The PDK used here is IHP SG13G2 with a modified .lib file: the timing, capacitance and power values were changed, while the .lef, .gds and wire RC files are unchanged. All results below are for the modified .lib, and differ from what the original PDK gives.

[config.mk]
export PLATFORM = ihp-sg13g2
export DESIGN_NAME = weight_loader_fc
export DESIGN_NICKNAME = d
export VERILOG_FILES = /design/src/rtl/weight_loader_fc.sv
export SDC_FILE = /design/constraint.sdc
export NUM_CORES = 1
export LEC_CHECK = 0
export BUFFER_PORTS_ARGS = -buffer_cell sg13g2_buf_2
export CORE_ASPECT_RATIO = 1.5
export CORE_MARGIN = 20
export CORE_UTILIZATION = 60
export CTS_BUF_LIST = sg13g2_buf_2 sg13g2_buf_4 sg13g2_buf_8
export DETAILED_ROUTE_END_ITERATION = 6
export GPL_TIMING_DRIVEN = 0
export LIB_FILES = /design/modified/sg13g2_stdcell_typ_1p20V_25C.lib
export PLACE_DENSITY = 0.95
export SLEW_MARGIN = 20
export SYNTH_ARGS = -nofsm -noshare
export SYNTH_HDL_FRONTEND = slang
export SYNTH_SLANG_ARGS = --single-unit
[constraint.sdc]
create_clock -name clk -period 2.55 [get_ports clk]
set_input_delay 0.3825 -clock clk [delete_from_list [all_inputs] [get_ports clk]]
set_output_delay 0.3825 -clock clk [all_outputs]
set_load 0.02 [all_outputs]
[src/rtl/weight_loader_fc.sv]
// weight_loader_fc
// Loads one fully-connected layer's packed weight RAM from a byte-serial weight stream.
// The stream arrives in .mem file order: feature-major, with neuron index ascending within
// each feature. Each group of NUM_NEURONS weights is packed into one DATA_WIDTH word and
// written to the RAM at the feature address. The first weight of a group lands in the
// top slot, so the RAM word matches the ROM read layout data[i] = mem[addr*N + N-1-i].
//
// Ports
//   clk, rst_n         rising-edge clock, asynchronous active-low reset
//   start              pulse that starts a load (ignored unless idle)
//   s_valid/s_data     weight stream beat; accepted when s_valid && s_ready
//   s_ready            high while loading
//   wr_en              single-cycle RAM write strobe
//   wr_addr/wr_data    RAM address and packed word; both hold between writes
//   busy               load in progress (LOAD or FINISH)
//   done               single-cycle pulse together with the final write

module weight_loader_fc #(
    parameter int unsigned NUM_FEATURES = 16,
    parameter int unsigned NUM_NEURONS  = 10,
    parameter int unsigned WEIGHT_WIDTH = 8,
    parameter int unsigned ADDR_WIDTH   = $clog2(NUM_FEATURES),
    parameter int unsigned DATA_WIDTH   = NUM_NEURONS * WEIGHT_WIDTH
) (
    input  logic                    clk,
    input  logic                    rst_n,
    input  logic                    start,
    input  logic                    s_valid,
    input  logic [WEIGHT_WIDTH-1:0] s_data,
    output logic                    s_ready,
    output logic                    wr_en,
    output logic [ADDR_WIDTH-1:0]   wr_addr,
    output logic [DATA_WIDTH-1:0]   wr_data,
    output logic                    busy,
    output logic                    done
);

    localparam int unsigned KWidth = (NUM_NEURONS > 1) ? $clog2(NUM_NEURONS) : 1;
    localparam logic [KWidth-1:0]     KLast = KWidth'(NUM_NEURONS - 1);
    localparam logic [ADDR_WIDTH-1:0] FLast = ADDR_WIDTH'(NUM_FEATURES - 1);

    typedef enum logic [1:0] {StIdle, StLoad, StFinish} state_e;

    state_e                  state_q, state_d;
    logic [KWidth-1:0]       k_q, k_d;
    logic [ADDR_WIDTH-1:0]   f_q, f_d;
    logic [DATA_WIDTH-1:0]   shift_q, shift_d;
    logic                    wr_en_q, wr_en_d;
    logic                    done_q, done_d;
    logic [ADDR_WIDTH-1:0]   wr_addr_q, wr_addr_d;
    logic [DATA_WIDTH-1:0]   wr_data_q, wr_data_d;
    logic [DATA_WIDTH-1:0]   word_next;

    // Shift register including the beat being accepted this cycle; on the last beat of a
    // group this is the complete word, so it is written without an extra cycle.
    assign word_next = (shift_q << WEIGHT_WIDTH) | DATA_WIDTH'(s_data);

    always_comb begin
        state_d   = state_q;
        k_d       = k_q;
        f_d       = f_q;
        shift_d   = shift_q;
        wr_en_d   = 1'b0;
        done_d    = 1'b0;
        wr_addr_d = wr_addr_q;
        wr_data_d = wr_data_q;

        unique case (state_q)
            StIdle: begin
                if (start) begin
                    state_d = StLoad;
                    k_d     = '0;
                    f_d     = '0;
                    shift_d = '0;
                end
            end
            StLoad: begin
                // s_ready is high throughout LOAD, so s_valid alone means accept.
                if (s_valid) begin
                    shift_d = word_next;
                    if (k_q == KLast) begin
                        k_d       = '0;
                        wr_en_d   = 1'b1;
                        wr_addr_d = f_q;
                        wr_data_d = word_next;
                        if (f_q == FLast) begin
                            state_d = StFinish;
                            done_d  = 1'b1;
                            f_d     = '0;
                        end else begin
                            f_d = f_q + ADDR_WIDTH'(1);
                        end
                    end else begin
                        k_d = k_q + KWidth'(1);
                    end
                end
            end
            StFinish: begin
                // start is deliberately ignored here; it is honoured from the next cycle.
                state_d = StIdle;
            end
            default: begin
                state_d = StIdle;
            end
        endcase
    end

    always_ff @(posedge clk or negedge rst_n) begin
        if (!rst_n) begin
            state_q   <= StIdle;
            k_q       <= '0;
            f_q       <= '0;
            shift_q   <= '0;
            wr_en_q   <= 1'b0;
            done_q    <= 1'b0;
            wr_addr_q <= '0;
            wr_data_q <= '0;
        end else begin
            state_q   <= state_d;
            k_q       <= k_d;
            f_q       <= f_d;
            shift_q   <= shift_d;
            wr_en_q   <= wr_en_d;
            done_q    <= done_d;
            wr_addr_q <= wr_addr_d;
            wr_data_q <= wr_data_d;
        end
    end

    assign s_ready = (state_q == StLoad);
    assign busy    = (state_q != StIdle);
    assign wr_en   = wr_en_q;
    assign done    = done_q;
    assign wr_addr = wr_addr_q;
    assign wr_data = wr_data_q;

endmodule

[ihp-sg13g2_excerpts/config.mk]
# Some lines of ihp-sg13g2/config.mk
# The design's config.mk overrides what is set with ?=.
export DONT_USE_CELLS += \
sg13g2_lgcp_1 \
sg13g2_sighold \
sg13g2_slgcp_1 \
sg13g2_dfrbp_2
export CORE_MARGIN ?= 17.5
export PLACE_DENSITY ?= 0.65
export MIN_ROUTING_LAYER    ?= Metal2
export MAX_ROUTING_LAYER    ?= Metal5
[ihp-sg13g2_excerpts/tech.lef]
# Some lines of ihp-sg13g2/lef/sg13g2_tech.lef
LAYER Metal2
  TYPE ROUTING ;
  DIRECTION VERTICAL ;
  PITCH 0.48 ;
  WIDTH 0.20 ;
END Metal2
LAYER Metal3
  TYPE ROUTING ;
  DIRECTION HORIZONTAL ;
  PITCH 0.42 ;
  WIDTH 0.20 ;
END Metal3
LAYER Metal4
  TYPE ROUTING ;
  DIRECTION VERTICAL ;
  PITCH 0.48 ;
  WIDTH 0.20 ;
END Metal4
LAYER Metal5
  TYPE ROUTING ;
  DIRECTION HORIZONTAL ;
  PITCH 0.42 ;
  WIDTH 0.20 ;
END Metal5
# Some lines of ihp-sg13g2/lef/sg13g2_stdcell.lef
SITE CoreSite
  CLASS CORE ;
  SIZE 0.48 BY 3.78 ;
END CoreSite
[ihp-sg13g2_excerpts/setRC.tcl]
# Some lines of ihp-sg13g2/setRC.tcl
# kohm/um and pF/um, for estimates until the routed wires are extracted.
set_layer_rc -layer Metal2 -resistance 2.53519E-03 -capacitance 1.69121E-04
set_layer_rc -layer Metal3 -resistance 1.54329E-03 -capacitance 1.82832E-04
set_layer_rc -layer Metal4 -resistance 6.31424E-04 -capacitance 1.66454E-04
set_layer_rc -layer Metal5 -resistance 6.84051E-04 -capacitance 8.57431E-05
set_wire_rc -signal -resistance 2.07259E-03 -capacitance 1.73072E-04
set_wire_rc -clock -resistance 2.48603E-03 -capacitance 1.44812E-04
[ihp-sg13g2_excerpts/modified/cells.lib]
/* modified .lib (not the original values) */
/* An excerpt, not the whole library; the values are the modified ones that the flow read. It holds,
   for a selection of cell families, the type with the most total area after synthesis (run 1). It
   also covers part of the worst setup path after synthesis (run 1). Delay tables are given for some
   arcs of that path, cut to the rows and columns near its slews and loads. Of an arc's conditions,
   only those that set its delay on the path are kept. The other tables are samples, cut to their
   first index points. Everything else is left out. */
/* /design/modified/sg13g2_stdcell_typ_1p20V_25C.lib (modified) */
library (sg13g2_stdcell_typ_1p20V_25C) {
  delay_model : table_lookup;
  capacitive_load_unit (1,pf);
  leakage_power_unit : "1pW";
  time_unit : "1ns";
  voltage_unit : "1V";
  nom_voltage : 1.2;
  power_lut_template (POWER_7x7ds1) {
    variable_1 : input_transition_time;
    variable_2 : total_output_net_capacitance;
  }
  lu_table_template (TIMING_DELAY_7x7ds1) {
    variable_1 : input_net_transition;
    variable_2 : total_output_net_capacitance;
  }
  power_lut_template (passive_POWER_7x1ds1) {
    variable_1 : input_transition_time;
  }
  cell (sg13g2_a21oi_1) {
    area : 9.072;
    cell_leakage_power : 76.6996;
    pin (Y) {
      direction : "output";
      function : "!((A1*A2)+B1)";
      timing () {
        related_pin : "A1";
        timing_sense : negative_unate;
        timing_type : combinational;
        cell_rise (TIMING_DELAY_7x7ds1) {
          index_1 ("0.0186, 0.0966, 0.174");
          index_2 ("0.001, 0.0234, 0.039");
          values ( \
            "0.0478484, 0.182277, 0.274111", \
            "0.0741008, 0.215385, 0.307651", \
            "0.0884713, 0.243221, 0.336661" \
          );
        }
      }
    }
    pin (A1) {
      direction : "input";
      capacitance : 0.00283308;
    }
    pin (A2) {
      direction : "input";
      capacitance : 0.00286652;
    }
    pin (B1) {
      direction : "input";
      capacitance : 0.00270559;
    }
  }
  cell (sg13g2_and3_1) {
    area : 12.7008;
    cell_leakage_power : 170.128;
    pin (X) {
      direction : "output";
      function : "(A*B*C)";
      timing () {
        related_pin : "A";
        timing_sense : positive_unate;
        timing_type : combinational;
        cell_rise (TIMING_DELAY_7x7ds1) {
          index_1 ("0.0186, 0.0966");
          index_2 ("0.001, 0.0234, 0.039");
          values ( \
            "0.0620313, 0.114201, 0.144535", \
            "0.083973, 0.136494, 0.167028" \
          );
        }
      }
    }
    pin (A) {
      direction : "input";
      capacitance : 0.00213;
    }
    pin (B) {
      direction : "input";
      capacitance : 0.0021121;
    }
    pin (C) {
      direction : "input";
      capacitance : 0.00211888;
    }
  }
  cell (sg13g2_buf_4) {
    area : 14.5152;
    cell_leakage_power : 205.786;
    pin (X) {
      direction : "output";
      function : "A";
      timing () {
        related_pin : "A";
        timing_sense : positive_unate;
        timing_type : combinational;
        cell_fall (TIMING_DELAY_7x7ds1) {
          index_1 ("0.0186, 0.0966");
          index_2 ("0.001, 0.0936");
          values ( \
            "0.0499557, 0.101317", \
            "0.0798761, 0.132044" \
          );
        }
      }
    }
    pin (A) {
      direction : "input";
      capacitance : 0.00318385;
    }
  }
  cell (sg13g2_dfrbpq_1) {
    area : 48.9888;
    cell_leakage_power : 382.887;
    pin (Q) {
      direction : "output";
      function : "IQ";
      timing () {
        related_pin : "CLK";
        timing_sense : non_unate;
        timing_type : rising_edge;
        cell_rise (TIMING_DELAY_7x7ds1) {
          index_1 ("0.0186, 0.0966, 0.174");
          index_2 ("0.001, 0.0234");
          values ( \
            "0.123486, 0.175029", \
            "0.153168, 0.205165", \
            "0.173446, 0.225348" \
          );
        }
      }
    }
    pin (CLK) {
      direction : "input";
      capacitance : 0.00202187;
      internal_power () {
        rise_power (passive_POWER_7x1ds1) {
          index_1 ("0.0186, 0.0966");
          values ( \
            "0.0130352, 0.0125794" \
          );
        }
      }
    }
    pin (D) {
      direction : "input";
      capacitance : 0.00103632;
    }
    pin (RESET_B) {
      direction : "input";
      capacitance : 0.00371326;
    }
    ff (IQ,IQN) {
      clear : "RESET_B'";
      clocked_on : "CLK";
      next_state : "D";
    }
  }
  cell (sg13g2_inv_1) {
    area : 5.4432;
    cell_leakage_power : 52.9227;
    pin (Y) {
      direction : "output";
      function : "!(A)";
      timing () {
        related_pin : "A";
        timing_sense : negative_unate;
        timing_type : combinational;
        cell_rise (TIMING_DELAY_7x7ds1) {
          index_1 ("0.0186, 0.0966, 0.174");
          index_2 ("0.001, 0.0234");
          values ( \
            "0.0158348, 0.0653706", \
            "0.0306717, 0.0980818", \
            "0.0380837, 0.123993" \
          );
        }
      }
    }
    pin (A) {
      direction : "input";
      capacitance : 0.00240866;
    }
  }
  cell (sg13g2_mux2_1) {
    area : 18.144;
    cell_leakage_power : 155.194;
    pin (X) {
      direction : "output";
      function : "(!S*A0)+(S*A1)";
      timing () {
        related_pin : "S";
        timing_sense : negative_unate;
        timing_type : combinational;
        when : "(A0 * !A1)";
        cell_fall (TIMING_DELAY_7x7ds1) {
          index_1 ("0.0186, 0.0966");
          index_2 ("0.001, 0.0234");
          values ( \
            "0.142765, 0.210825", \
            "0.177152, 0.245137" \
          );
        }
      }
    }
    pin (A0) {
      direction : "input";
      capacitance : 0.00205761;
    }
    pin (A1) {
      direction : "input";
      capacitance : 0.00213461;
    }
    pin (S) {
      direction : "input";
      capacitance : 0.00373723;
    }
  }
  cell (sg13g2_nand2_1) {
    area : 7.2576;
    cell_leakage_power : 96.6823;
    pin (Y) {
      direction : "output";
      function : "!(A*B)";
      internal_power () {
        related_pin : "B";
        rise_power (POWER_7x7ds1) {
          index_1 ("0.0186, 0.0966");
          index_2 ("0.001, 0.0234, 0.039");
          values ( \
            "0.00214833, 0.00231082, 0.00228364", \
            "0.00198032, 0.00216089, 0.00216662" \
          );
        }
      }
    }
    pin (A) {
      direction : "input";
      capacitance : 0.00219331;
    }
    pin (B) {
      direction : "input";
      capacitance : 0.00226337;
    }
  }
  cell (sg13g2_nand3b_1) {
    area : 12.7008;
    pin (Y) {
      direction : "output";
      function : "!(!A_N*B*C)";
      timing () {
        related_pin : "C";
        timing_sense : negative_unate;
        timing_type : combinational;
        cell_fall (TIMING_DELAY_7x7ds1) {
          index_1 ("0.0186, 0.0966");
          index_2 ("0.001, 0.0234");
          values ( \
            "0.0638488, 0.20809", \
            "0.090335, 0.240568" \
          );
        }
      }
    }
    pin (A_N) {
      direction : "input";
      capacitance : 0.00168915;
    }
    pin (B) {
      direction : "input";
      capacitance : 0.00225955;
    }
    pin (C) {
      direction : "input";
      capacitance : 0.00227228;
    }
  }
  cell (sg13g2_nor2_1) {
    area : 7.2576;
    cell_leakage_power : 53.9003;
    pin (Y) {
      direction : "output";
      function : "!(A+B)";
      timing () {
        related_pin : "A";
        timing_sense : negative_unate;
        timing_type : combinational;
        cell_rise (TIMING_DELAY_7x7ds1) {
          index_1 ("0.0186, 0.0966, 0.174");
          index_2 ("0.001, 0.0234, 0.039");
          values ( \
            "0.0343973, 0.141792, 0.215411", \
            "0.0538007, 0.167313, 0.241179", \
            "0.0643438, 0.189581, 0.264389" \
          );
        }
      }
    }
    pin (A) {
      direction : "input";
      capacitance : 0.00200685;
    }
    pin (B) {
      direction : "input";
      capacitance : 0.00192658;
    }
  }
  cell (sg13g2_o21ai_1) {
    area : 9.072;
    cell_leakage_power : 111.443;
    pin (Y) {
      direction : "output";
      function : "!((A1+A2)*B1)";
      timing () {
        related_pin : "A1";
        timing_sense : negative_unate;
        timing_type : combinational;
        cell_rise (TIMING_DELAY_7x7ds1) {
          index_1 ("0.0186, 0.0966, 0.174");
          index_2 ("0.001, 0.0234");
          values ( \
            "0.0634994, 0.212446", \
            "0.0905809, 0.24323", \
            "0.10819, 0.269577" \
          );
        }
      }
      internal_power () {
        related_pin : "B1";
        rise_power (POWER_7x7ds1) {
          index_1 ("0.0186, 0.0966, 0.174");
          index_2 ("0.001, 0.0234, 0.039");
          values ( \
            "0.00238207, 0.00310443, 0.00309371", \
            "0.00216635, 0.00277245, 0.00282726", \
            "0.00237491, 0.00256898, 0.00276077" \
          );
        }
      }
    }
    pin (A1) {
      direction : "input";
      capacitance : 0.00222522;
    }
    pin (A2) {
      direction : "input";
      capacitance : 0.0022048;
    }
    pin (B1) {
      direction : "input";
      capacitance : 0.00211836;
    }
  }
  cell (sg13g2_or3_1) {
    area : 12.7008;
    cell_leakage_power : 126.8;
    pin (X) {
      direction : "output";
      function : "(A+B+C)";
      timing () {
        related_pin : "C";
        timing_sense : positive_unate;
        timing_type : combinational;
        cell_fall (TIMING_DELAY_7x7ds1) {
          index_1 ("0.0186, 0.0966, 0.174");
          index_2 ("0.001, 0.0234");
          values ( \
            "0.0968704, 0.16113", \
            "0.121522, 0.186341", \
            "0.141354, 0.207297" \
          );
        }
      }
    }
    pin (A) {
      direction : "input";
      capacitance : 0.00210133;
    }
    pin (B) {
      direction : "input";
      capacitance : 0.00204738;
    }
    pin (C) {
      direction : "input";
      capacitance : 0.00194649;
    }
  }
}
The following results are with the modified .lib, not the original.
### Use of the excerpt's cells after synthesis (run 1)

Cells by type
* dfrbpq_1: count 168, area 8230.1 µm²
* o21ai_1: count 149, area 1351.7 µm²
* nand2_1: count 147, area 1066.9 µm²
* inv_1: count 78, area 424.6 µm²
* buf_4: count 16, area 232.2 µm²
* mux2_1: count 12, area 217.7 µm²
* nand3b_1: count 4, area 50.8 µm²
* and3_1: count 3, area 38.1 µm²
* nor2_1: count 4, area 29.0 µm²
* or3_1: count 2, area 25.4 µm²
* a21oi_1: count 2, area 18.1 µm²
* types not in the excerpt (13): count 47, area 464.4 µm²
* total: count 632, area 12149.2 µm²

### Worst setup path after synthesis (run 1), arc by arc

Ideal clock, no wire load.

* kind: input -> register
* input arrival: 0.3825 ns

Arc by arc
* nand3b_1: pins C -> Y, transitions rise -> fall, input transition 0.0000 ns, fanout 1, output load 0.0022 pF, cell delay 0.0653 ns, arrival at the output 0.4478 ns
* buf_2: pins A -> X, transitions fall -> fall, input transition 0.0515 ns, fanout 5, output load 0.0092 pF, cell delay 0.0700 ns, arrival at the output 0.5178 ns
* or3_1: pins C -> X, transitions fall -> fall, input transition 0.0230 ns, fanout 1, output load 0.0030 pF, cell delay 0.1041 ns, arrival at the output 0.6219 ns
* buf_4: pins A -> X, transitions fall -> fall, input transition 0.0296 ns, fanout 3, output load 0.0127 pF, cell delay 0.0607 ns, arrival at the output 0.6826 ns
* inv_1: pins A -> Y, transitions fall -> rise, input transition 0.0202 ns, fanout 2, output load 0.0098 pF, cell delay 0.0359 ns, arrival at the output 0.7184 ns
* buf_8: pins A -> X, transitions rise -> rise, input transition 0.0368 ns, fanout 10, output load 0.0317 pF, cell delay 0.0614 ns, arrival at the output 0.7798 ns
* mux2_1: pins S -> X, transitions rise -> fall, input transition 0.0240 ns, fanout 1, output load 0.0010 pF, cell delay 0.1453 ns, arrival at the output 0.9251 ns

* data arrival time: 0.9251 ns
* required time: 2.4537 ns
* path slack: 1.5286 ns

The following results are with the modified .lib, not the original.
==> flow_metrics.py, run 1 <==
metrics = {
    "critical_path": {
        "critical_path.reg2reg.startpoint": "state_q[1]",
        "crit_path_most_repeated_cell": "buf_4",
        "family_with_the_most_delay_on_the_worst_path": "buffers and inverters",
        "max_incr_delay_on_cp_ns": 0.15,
        "crit_slowest_cell": "buf_1",
        "maximum_fanout_count_along_the_critical_path": 8,
        "endpoint_of_the_most_critical_register_to_register_path": "wr_data[39]",
        "r2r_slack_ns": 1.34,
        "worst-path-buf-inv": 7,
        "worstSetupPathType": "input pin to flop",
        "end_kind": "flop",
        "cp.arrival_ns": 1.37,
        "worst_setup_path_start_kind": "input pin",
        "required_arrival_time_at_the_worst_endpoint_ns": 2.65,
        "timing.critical_path.cells": "buf_2 > nand3b_1 > buf_2 > or3_1 > buf_4 > buf_4 > buf_1 > buf_4 > buf_1 > o21ai_1",
        "worstRegToRegCells": 9,
    },
    "floorplan": {
        "die_w_microns": 156,
        "die_height_microns": 214,
        "tap_cells": 0,
        "floorplan.initialDensity": 0.617,
        "std_cell_rows": 45,
        "core_sq_um": 19700,
        "die-area_sq_um": 33500,
        "floorplan.io_pins": 100,
    },
    "synth": {
        "synth.cell_area_sq_um": 12100,
        "yosysUniqueCellTypes": 24,
        "yosysWarningCount": 1,
        "synth_fp_nets": 644,
        "ff_latch_count_synth": 168,
        "syn_inst": 632,
        "syn_avg_cell_area_sq_um": 19.2,
        "synth_sequential_area_ratio": 0.677,
    },
    "clock_tree": {
        "h-tree-depth": 5,
        "cts_post_setup_buffers_inserted": 0,
        "cts.path.max_buffers": 3,
        "clock_sink_count": 168,
        "holdBufCountCts": 0,
        "cts_tree": "built",
        "clkLatencyLatePin_ns": 0.22,
        "path_clk_slew_ns": 0.02,
        "numCtsBuffers": 49,
        "clockRootBuffer": "buf_8",
        "postCtsResizedCells": 0,
    },
    "route": {
        "ant_nets": 0,
        "metal4RoutedLength_microns": 2110,
        "dr_total_vias": 5633,
        "routed-wl-metal3_microns": 9560,
        "detailedRoute.firstPassIterationCount": 5,
        "detail_route.vias_per_cell": 6.61,
        "initialDrtViolationCount": 485,
        "routed_wirelength_microns": 26500,
        "metal2Wirelength_microns": 14800,
        "route.detailed.drc": 0,
        "routed_wire_length_per_instance_microns": 31.1,
    },
    "placement": {
        "detailed_place.area_sq_um": 13500,
        "place.detailed.hpwl_microns": 19700,
        "post-place-ws_ns": 1.11,
        "gpl.final_weighted_congestion": 0.526,
        "port_buffers": 99,
    },
    "min_path": {
        "min_path_cells": 1,
        "worstHoldEndpoint": "state_q[0]",
        "hold_path.class": "flop to flop",
        "min_from": "state_q[1]",
    },
    "finish": {
        "antenna-diode-count": 0,
        "area_added_between_synthesis_and_finish_pct": 21.3,
        "final_area_sq_um": 14700,
        "ratio_of_cells_with_drive_above_1_in_the_final_layout": 0.217,
        "fin_util": 0.749,
        "finalNetCount": 858,
    },
    "power": {
        "power_density_nw_per_um2": 687,
        "peakVddDrop_v": 0.00650,
        "power_leakage_nw": 354,
    },
    "grt": {
        "number_of_antenna_violations_at_the_first_check_in_global_routing": 0,
        "grt_pass1_wl_microns": 39900,
        "first_global_vias": 5408,
        "grt_overflow_total": 0,
        "maximum_number_of_pins_on_one_net_before_global_route_repair": 17,
        "total_track_usage": 0.108,
    },
    "sta": {
        "hold_violations": 0,
        "tns_ns": 0,
        "setup_viol": 0,
        "layout_min_cycle_time_ns": 1.26,
        "number_of_max_fanout_violations_in_the_final_report": 1,
        "worst-slew-pin-transition_ns": 0.206,
        "max_freq_mhz": 791,
        "period_utilization_post_route": 0.496,
        "skew_final_ns": 0.00402,
        "rsz_0062_raised_after_global_routing": "false",
        "final_max_slew_viol_count": 0,
        "max-slew-margin-rel": 0.918,
        "finalWorstSetupSlack_ns": 1.29,
        "timing.hold.ws_ns": 0.218,
    },
    "run": {
        "cap_violations": 0,
    },
    "outcome": {
        "status": "complete, but fails checks",
        "violated_checks": "max-fanout violations",
    },
}
[worst register-to-register path: stages, from the launching register on]
cell and delay, ns:
dfrbpq_1 0.15, nand3b_1 0.11, buf_2 0.08, or3_1 0.11, buf_4 0.06, buf_4 0.06, buf_1 0.15, buf_4 0.10
buf_1 0.11, o21ai_1 0.15
[layer usage]
| layer | track usage | part of all wire | vias up |
|---|---|---|---|
| Metal5 | 0 | 0 | - |
| Metal4 | 0.00768 | 0.080 | 0 |
| Metal3 | 0.133 | 0.36 | 314 |
| Metal2 | 0.315 | 0.56 | 2707 |
| Metal1 | - | - | 2612 |
[synth_stat cells]
master      n  share of area
o21ai_1   149           0.11
nand3_1     9         0.0067
nor3_1      2         0.0015
mux2_1     12          0.018
nand3b_1    4         0.0042
a22oi_1     1        0.00089
and4_1      1         0.0012
nand4_1     2         0.0018
or3_1       2         0.0021
nor2_1      4         0.0024
or2_1       1        0.00075
nor4_1      2         0.0018
inv_1      78          0.035
buf_2      10         0.0075
dfrbpq_1  168           0.68
nand2b_1    2         0.0015
and2_1      1        0.00075
nand2_1   147          0.088
and3_1      3         0.0031
nor2b_1     2         0.0015
a21oi_1     2         0.0015
buf_1      11         0.0066
buf_4      16          0.019
buf_8       3         0.0058
[logic make-up after synthesis]
logic type,Yosys count,synth area share
mux,12,0.0179
simple gates,182,0.117
buf+inv,118,0.0739
flops,168,0.677
compound gates,152,0.114
[cell usage in the layout (no fill, tap or decap), drive strengths merged, types with 3 or more instances in the layout]
| cell | Yosys | final |
|---|---|---|
| dfrbpq | 168 | 168 |
| nand3 | 9 | 9 |
| o21ai | 149 | 149 |
| buf | 40 | 260 |
| mux2 | 12 | 12 |
| nor2 | 4 | 4 |
| nand2 | 147 | 147 |
| and3 | 3 | 3 |
| inv | 78 | 78 |
| nand3b | 4 | 4 |
[through the flow]
| stage | cells | power [mW] |
|---|---|---|
| 6_report | 852 | 10.1 |
| 5_1_grt | 852 | 10.5 |
| 4_1_cts | 852 | 10.1 |
| 3_5_place_dp | 795 | 8.16 |
| 3_3_place_gp | 731 | 7.95 |
| 2_1_floorplan | 632 | 7.26 |
[sequential cells by signal, indices dropped and copies added (netlist names)]
signal	cells
f_q	4
state_q	2
wr_addr	4
wr_data	80
done	1
shift_q	72
wr_en	1
k_q	4
[power breakdown]
| group | internal (mW) | total, mW | switching (mW) |
|---|---|---|---|
| logic | 0.726 | 1.89 | 1.16 |
| clock network | 1.26 | 1.93 | 0.669 |
| registers | 5.97 | 6.31 | 0.340 |
| total | 7.95 | 10.1 | 2.17 |
[how the worst max path moves through the flow]
stage / slack [ns] / cells after the start / from / endpoint
6_report: 1.29 / 10 / s_valid / wr_data[39]
5_1_grt: 1.26 / 10 / s_valid / wr_data[39]
4_1_cts: 1.30 / 10 / s_valid / wr_data[39]
3_5_place_dp: 1.11 / 10 / s_valid / wr_addr[1]
3_3_place_gp: 0.81 / 1 / rst_n / wr_data[33]
2_1_floorplan: 1.53 / 7 / s_valid / wr_data[72]
[area by class of cell]
cell class,instances,area (sq um)
multi-input cells,346,3020
flip-flops and latches,168,8230
plain buffers,40,474
clock buffers,57,1230
inverters,78,425
repair buffers,163,1360
fillers,762,4940
Power figures use the tool's default switching activity.
==> run 2: changes to the inputs <==
Settings changed: ABC_AREA set to 1, CORE_UTILIZATION 60 to 58, PLACE_DENSITY 0.95 to 0.93.
Clock period 2.55 ns to 1.3 ns, I/O delays scaled along.
The following results are with the modified .lib, not the original.
==> flow_metrics.py, run 2 <==
metrics = {
    "route": {
        "detailedRoute.firstPassIterationCount": 5,
        "dr_total_vias": 5500,
        "routed_wire_length_per_instance_microns": 30.2,
        "ant_nets": 0,
        "routed_wirelength_microns": 26900,
        "metal4RoutedLength_microns": 1480,
        "initialDrtViolationCount": 383,
        "topRoutingLayerUsed": "Metal5",
        "detail_route.vias_per_cell": 6.19,
        "routed-wl-metal3_microns": 10400,
        "metal2Wirelength_microns": 15000,
        "route.detailed.drc": 0,
    },
    "floorplan": {
        "floorplan.initialDensity": 0.599,
        "die_height_microns": 223,
        "die-area_sq_um": 36100,
        "floorplan.io_pins": 100,
        "tap_cells": 0,
        "die_w_microns": 162,
        "core_sq_um": 21600,
        "std_cell_rows": 47,
    },
    "sta": {
        "number_of_max_fanout_violations_in_the_final_report": 1,
        "skew_final_ns": 0.00446,
        "rsz_0062_raised_after_global_routing": "false",
        "tns_ns": 0,
        "setup_viol": 0,
        "hold_violations": 0,
        "worst-slew-pin-transition_ns": 0.206,
        "max_freq_mhz": 818,
        "period_utilization_post_route": 0.941,
        "finalWorstSetupSlack_ns": 0.0772,
        "final_max_slew_viol_count": 0,
        "max-slew-margin-rel": 0.918,
        "layout_min_cycle_time_ns": 1.22,
    },
    "clock_tree": {
        "holdBufCountCts": 0,
        "postCtsResizedCells": 2,
        "h-tree-depth": 5,
        "numCtsBuffers": 49,
        "clkLatencyLatePin_ns": 0.22,
        "cts_post_setup_buffers_inserted": 0,
        "cts.path.max_buffers": 3,
        "cts_tree": "built",
        "clock_sink_count": 168,
        "clockRootBuffer": "buf_8",
        "path_clk_slew_ns": 0.02,
    },
    "finish": {
        "antenna-diode-count": 0,
        "mostFrequentLayoutCells": "170 x inv_1, 168 x dfrbpq_1, 113 x buf_2, 72 x a22oi_1, 67 x buf_8",
        "fin_util": 0.719,
        "layout.cells.most_common": "inv_1",
        "area_taken_by_multi_input_logic_gates_sq_um": 2850,
        "ratio_of_cells_with_drive_above_1_in_the_final_layout": 0.283,
        "final_area_sq_um": 15500,
        "ff_latch_area_sq_um": 8230,
        "largest_register_ffs": 80,
        "final.fill_count": 826,
        "area_added_between_synthesis_and_finish_pct": 20.1,
        "finalNetCount": 895,
    },
    "placement": {
        "detailed_place.area_sq_um": 14300,
        "post-place-ws_ns": -0.144,
        "place.detailed.hpwl_microns": 19200,
        "port_buffers": 99,
        "gpl.final_weighted_congestion": 0.535,
    },
    "power": {
        "peakVddDrop_v": 0.0150,
        "power_density_nw_per_um2": 1190,
        "power_leakage_nw": 428,
        "total_power_mw": 18.5,
    },
    "critical_path": {
        "max_incr_delay_on_cp_ns": 0.17,
        "worst-path-buf-inv": 7,
        "worst_setup_path_start_kind": "flop",
        "endpoint_of_the_most_critical_register_to_register_path": "wr_data[24]",
        "maximum_fanout_count_along_the_critical_path": 8,
        "crit_path_most_repeated_cell": "buf_16",
        "worstRegToRegCells": 12,
        "setup.worst_path.start": "state_q[1]",
        "timing.critical_path.cells": "inv_4 > nand2_2 > nor2b_2 > buf_2 > and2_2 > buf_16 > buf_16 > buf_4 > buf_16 > buf_1 > nand2_2 > o21ai_1",
        "required_arrival_time_at_the_worst_endpoint_ns": 1.41,
        "family_with_the_most_delay_on_the_worst_path": "buffers and inverters",
        "cp.arrival_ns": 1.33,
        "critical_path.reg2reg.startpoint": "state_q[1]",
        "critical_path_depth": 12,
        "crit_slowest_cell": "dfrbpq_1",
        "r2r_slack_ns": 0.08,
        "worstSetupPathType": "flop to flop",
        "end_kind": "flop",
    },
    "min_path": {
        "worstHoldEndpoint": "wr_data[5]",
        "min_from": "s_data[5]",
        "min_path_cells": 3,
        "hold_path.class": "input pin to flop",
    },
    "synth": {
        "syn_avg_cell_area_sq_um": 19.3,
        "yosysWarningCount": 1,
        "synth.cell_area_sq_um": 12900,
        "synth_sequential_area_ratio": 0.637,
        "ff_latch_count_synth": 168,
        "synth.cells.most_frequent": "170 x inv_1, 168 x dfrbpq_1, 72 x a22oi_1, 49 x o21ai_1, 46 x nand2_2",
        "synth_fp_nets": 682,
        "yosys-top-cells-area": "dfrbpq_1 64%, inv_1 7.2%, a22oi_1 6.0%",
        "synth_top_area_frac": 0.637,
        "syn_inst": 670,
        "yosysUniqueCellTypes": 22,
        "synthFlopType": "dfrbpq_1",
        "post-synth-top-count-cell": "inv_1",
        "yosysTopAreaCell": "dfrbpq_1",
    },
    "grt": {
        "maximum_number_of_pins_on_one_net_before_global_route_repair": 17,
        "first_global_vias": 5516,
        "number_of_antenna_violations_at_the_first_check_in_global_routing": 0,
        "grt_overflow_total": 0,
        "total_track_usage": 0.103,
        "grt_pass1_wl_microns": 41300,
    },
    "outcome": {
        "status": "complete, but fails checks",
        "violated_checks": "max-fanout violations",
    },
    "run": {
        "cap_violations": 0,
    },
}
-- run 2: changes by cell type after synthesis, moves of 12 or more --
| cell | before | now |
|---|---|---|
| a21oi_1 | 2 | 38 |
| nand2_2 | 0 | 46 |
| nor2b_1 | 2 | 39 |
| o21ai_1 | 149 | 49 |
| buf_8 | 3 | 18 |
| mux2_1 | 12 | 0 |
| a22oi_1 | 1 | 72 |
| nand2_1 | 147 | 6 |
| nor2_1 | 4 | 24 |
| inv_1 | 78 | 170 |
-- run 2: cells by family (layout without fill, tap and decap cells) --
family                 count (synthesis)  after routing  synth area share
AO/OA/AOI/OAI                        163            163             0.126
flip-flops                           168            168             0.637
buffers and inverters                209            428             0.142
AND/OR/NAND/NOR                      130            130            0.0943
-- run 2: layout make-up --
type / instances / area share
Multi-Input combinational cell: 293 / 0.184
Clock buffer: 57 / 0.0792
Timing Repair Buffer: 162 / 0.0882
Sequential cell: 168 / 0.531
Inverter: 172 / 0.0608
Buffer: 37 / 0.0576
-- run 2: tightest hold or removal path: stages --
cell     delay, ns
buf_2         0.05
nand2_2       0.03
o21ai_1       0.04
-- run 2: worst max-delay path by stage --
| stage | to | slack [ns] |
|---|---|---|
| after floorplan | wr_data[79] | 0.56 |
| after global placement | wr_data[68] | -0.30 |
| after detailed placement | wr_data[2] | -0.14 |
| after CTS | wr_data[14] | 0.005 |
| after global routing | wr_data[27] | 0.009 |
| final | wr_data[24] | 0.08 |
-- run 2: power by group --
part	switching [mW]	internal [mW]	total (mW)
Clock	1.34	2.47	3.81
Sequential	0.584	10.8	11.4
Combinational	1.86	1.40	3.26
Total	3.78	14.7	18.5
-- run 2: routing by layer --
metal / track usage / vias to the layer above
Metal4: 0.00743 / 6
Metal2: 0.293 / 2575
Metal3: 0.135 / 233
Metal1: - / 2686
Metal5: 0 / -
-- run 2: stage by stage --
stage                     hold WS, ns  instances
after floorplan                 0.214        670
after detailed placement        0.223        832
after CTS                       0.109        889
after global routing            0.109        889
final                           0.123        889
after global placement          0.220        769
==> run 3: changes to the inputs <==
--- a/config.mk
+++ b/config.mk
@@ -8,12 +8,14 @@
 export ABC_AREA = 1
 export BUFFER_PORTS_ARGS = -buffer_cell sg13g2_buf_2
+export CELL_PAD_IN_SITES_DETAIL_PLACEMENT = 0
+export CELL_PAD_IN_SITES_GLOBAL_PLACEMENT = 1
 export CORE_ASPECT_RATIO = 1.5
 export CORE_MARGIN = 20
-export CORE_UTILIZATION = 58
+export CORE_UTILIZATION = 48
 export CTS_BUF_LIST = sg13g2_buf_2 sg13g2_buf_4 sg13g2_buf_8
 export DETAILED_ROUTE_END_ITERATION = 6
 export GPL_TIMING_DRIVEN = 0
 export LIB_FILES = /design/modified/sg13g2_stdcell_typ_1p20V_25C.lib
-export PLACE_DENSITY = 0.93
+export PLACE_DENSITY = 0.94
 export SLEW_MARGIN = 20
 export SYNTH_ARGS = -nofsm -noshare
==> constraint.sdc (replaced) <==
create_clock -name clk -period 1.3 [get_ports clk]
set_input_delay 0.195 -clock clk [delete_from_list [all_inputs] [get_ports clk]]
set_output_delay 0.195 -clock clk [all_outputs]
set_load 0.05 [all_outputs]
The following results are with the modified .lib, not the original.
==> flow_metrics.py, run 3 (synthesis results as in run 2) <==
metrics = {
    "outcome": {
        "status": "complete, but fails checks",
        "violated_checks": "max-fanout violations",
    },
    "floorplan": {
        "floorplan.io_pins": 100,
        "die_w_microns": 174,
        "std_cell_rows": 52,
        "die_height_microns": 241,
        "floorplan.initialDensity": 0.492,
        "tap_cells": 0,
        "die-area_sq_um": 41900,
        "core_sq_um": 26200,
    },
    "sta": {
        "max_freq_mhz": 848,
        "finalWorstSetupSlack_ns": 0.121,
        "worst-slew-pin-transition_ns": 0.195,
        "hold_violations": 0,
        "setup_viol": 0,
        "number_of_max_fanout_violations_in_the_final_report": 1,
        "rsz_0062_raised_after_global_routing": "false",
        "final_max_slew_viol_count": 0,
        "skew_final_ns": 0.00424,
        "layout_min_cycle_time_ns": 1.18,
        "max-slew-margin-rel": 0.922,
        "timing.hold.ws_ns": 0.118,
        "period_utilization_post_route": 0.907,
        "tns_ns": 0,
    },
    "finish": {
        "final_area_sq_um": 15500,
        "finalNetCount": 896,
        "layout.cells.most_common": "inv_1",
        "area_added_between_synthesis_and_finish_pct": 20.2,
        "final_cells": 890,
        "antenna-diode-count": 0,
        "largest_register_ffs": 80,
        "fin_util": 0.592,
        "ratio_of_cells_with_drive_above_1_in_the_final_layout": 0.283,
        "mostFrequentLayoutCells": "170 x inv_1, 168 x dfrbpq_1, 113 x buf_2, 72 x a22oi_1, 67 x buf_8",
    },
    "critical_path": {
        "cp.arrival_ns": 1.29,
        "crit_path_most_repeated_cell": "buf_16",
        "required_arrival_time_at_the_worst_endpoint_ns": 1.41,
        "end_kind": "flop",
        "worstSetupPathType": "flop to flop",
        "timing.critical_path.cells": "inv_4 > nand2_2 > nor2b_2 > buf_2 > and2_2 > buf_16 > buf_16 > buf_4 > buf_16 > buf_1 > nand2_2 > o21ai_1",
        "maximum_fanout_count_along_the_critical_path": 8,
        "worst_setup_path_start_kind": "flop",
        "crit_slowest_cell": "dfrbpq_1",
        "max_incr_delay_on_cp_ns": 0.17,
    },
    "power": {
        "comb_power_share": 0.227,
        "cellInternalPower_mw": 14.8,
        "seq_power_share": 0.581,
        "power.net_switching_mw": 4.90,
        "power_density_nw_per_um2": 1270,
        "total_power_mw": 19.7,
        "power.share.switching": 0.249,
        "peakVddDrop_v": 0.0142,
        "clock_power_share": 0.192,
        "power_leakage_nw": 654,
    },
    "route": {
        "dr_total_vias": 5223,
        "route.detailed.drc": 0,
        "metal2Wirelength_microns": 13900,
        "metal4RoutedLength_microns": 1050,
        "routed_wirelength_microns": 25300,
        "routed-wl-metal3_microns": 10400,
        "detailedRoute.firstPassIterationCount": 5,
        "ant_nets": 0,
        "detail_route.vias_per_cell": 5.87,
        "routed_wire_length_per_instance_microns": 28.4,
        "initialDrtViolationCount": 360,
    },
    "clock_tree": {
        "cts_tree": "built",
        "clock_sink_count": 168,
        "clkLatencyLatePin_ns": 0.22,
        "cts.path.max_buffers": 3,
        "clockRootBuffer": "buf_8",
        "path_clk_slew_ns": 0.02,
        "h-tree-depth": 5,
        "cts_post_setup_buffers_inserted": 0,
        "numCtsBuffers": 49,
    },
    "placement": {
        "detailed_place.area_sq_um": 14300,
        "port_buffers": 99,
        "post-place-ws_ns": -0.139,
        "place.detailed.hpwl_microns": 19200,
        "gpl.final_weighted_congestion": 0.555,
        "place_inst": 833,
    },
    "grt": {
        "first_global_vias": 5464,
        "number_of_antenna_violations_at_the_first_check_in_global_routing": 0,
        "grt_overflow_total": 0,
        "total_track_usage": 0.0831,
        "maximum_number_of_pins_on_one_net_before_global_route_repair": 17,
        "grt_pass1_wl_microns": 39200,
    },
    "run": {
        "cap_violations": 0,
    },
    "min_path": {
        "hold_path.class": "input pin to flop",
    },
}
run 3: changes by cell type in the layout (fill, tap and decap cells not counted):
cell / delta
buf_1: +1
run 3: area by class of cell:
cell class / count / area, sq um
timing repair buffer: 163 / 1380
sequential: 168 / 8230
clock buffer: 57 / 1230
multi-input combinational: 293 / 2850
buffer: 37 / 893
inverter: 172 / 943
fill: 1350 / 10700
run 3: layer usage:
layer | share of wire | track usage | vias to the layer above
Metal5 | 0 | 0 | -
Metal3 | 0.41 | 0.121 | 140
Metal2 | 0.55 | 0.218 | 2391
Metal4 | 0.041 | 0.00585 | 0
Metal1 | - | - | 2692
run 3: path summary, 6_finish.rpt:
path	from	to	slack (ns)	cells past startpoint
worst max-delay path	state_q[1]	wr_data[33]	0.12	12
worst min-delay path	s_data[0]	wr_data[0]	0.12	3
worst max register to register	state_q[1]	wr_data[33]	0.12	12
worst min register to register	wr_data[13]	wr_data[13]	0.23	2
max in group asynchronous	rst_n	shift_q[48]	0.52	5
min in group asynchronous	rst_n	wr_data[45]	0.38	3
run 3: timing repair:
| action | 4_1_cts | 5_1_grt |
|---|---|---|
| hold buffers | 0 | 0 |
| resized for setup | 1 | 4 |
| endpoints found under the setup margin | 38 | 33 |
run 3: power by group through the flow:
stage          combinational (mW)  sequential (mW)  clock, mW
5_1_grt                      4.78             11.5       4.05
2_1_floorplan                1.27             13.2          0
3_5_place_dp                 4.49             11.4          0
4_1_cts                      4.50             11.4       3.80
6_report                     4.46             11.4       3.78
3_3_place_gp                 4.35             11.4          0
run 3: critical path, delay by kind of cell, from the launching register on:
family	cells	cell delay (ns)
flops	1	0.17
compound gates	1	0.05
buf+inv	7	0.56
simple gates	4	0.29
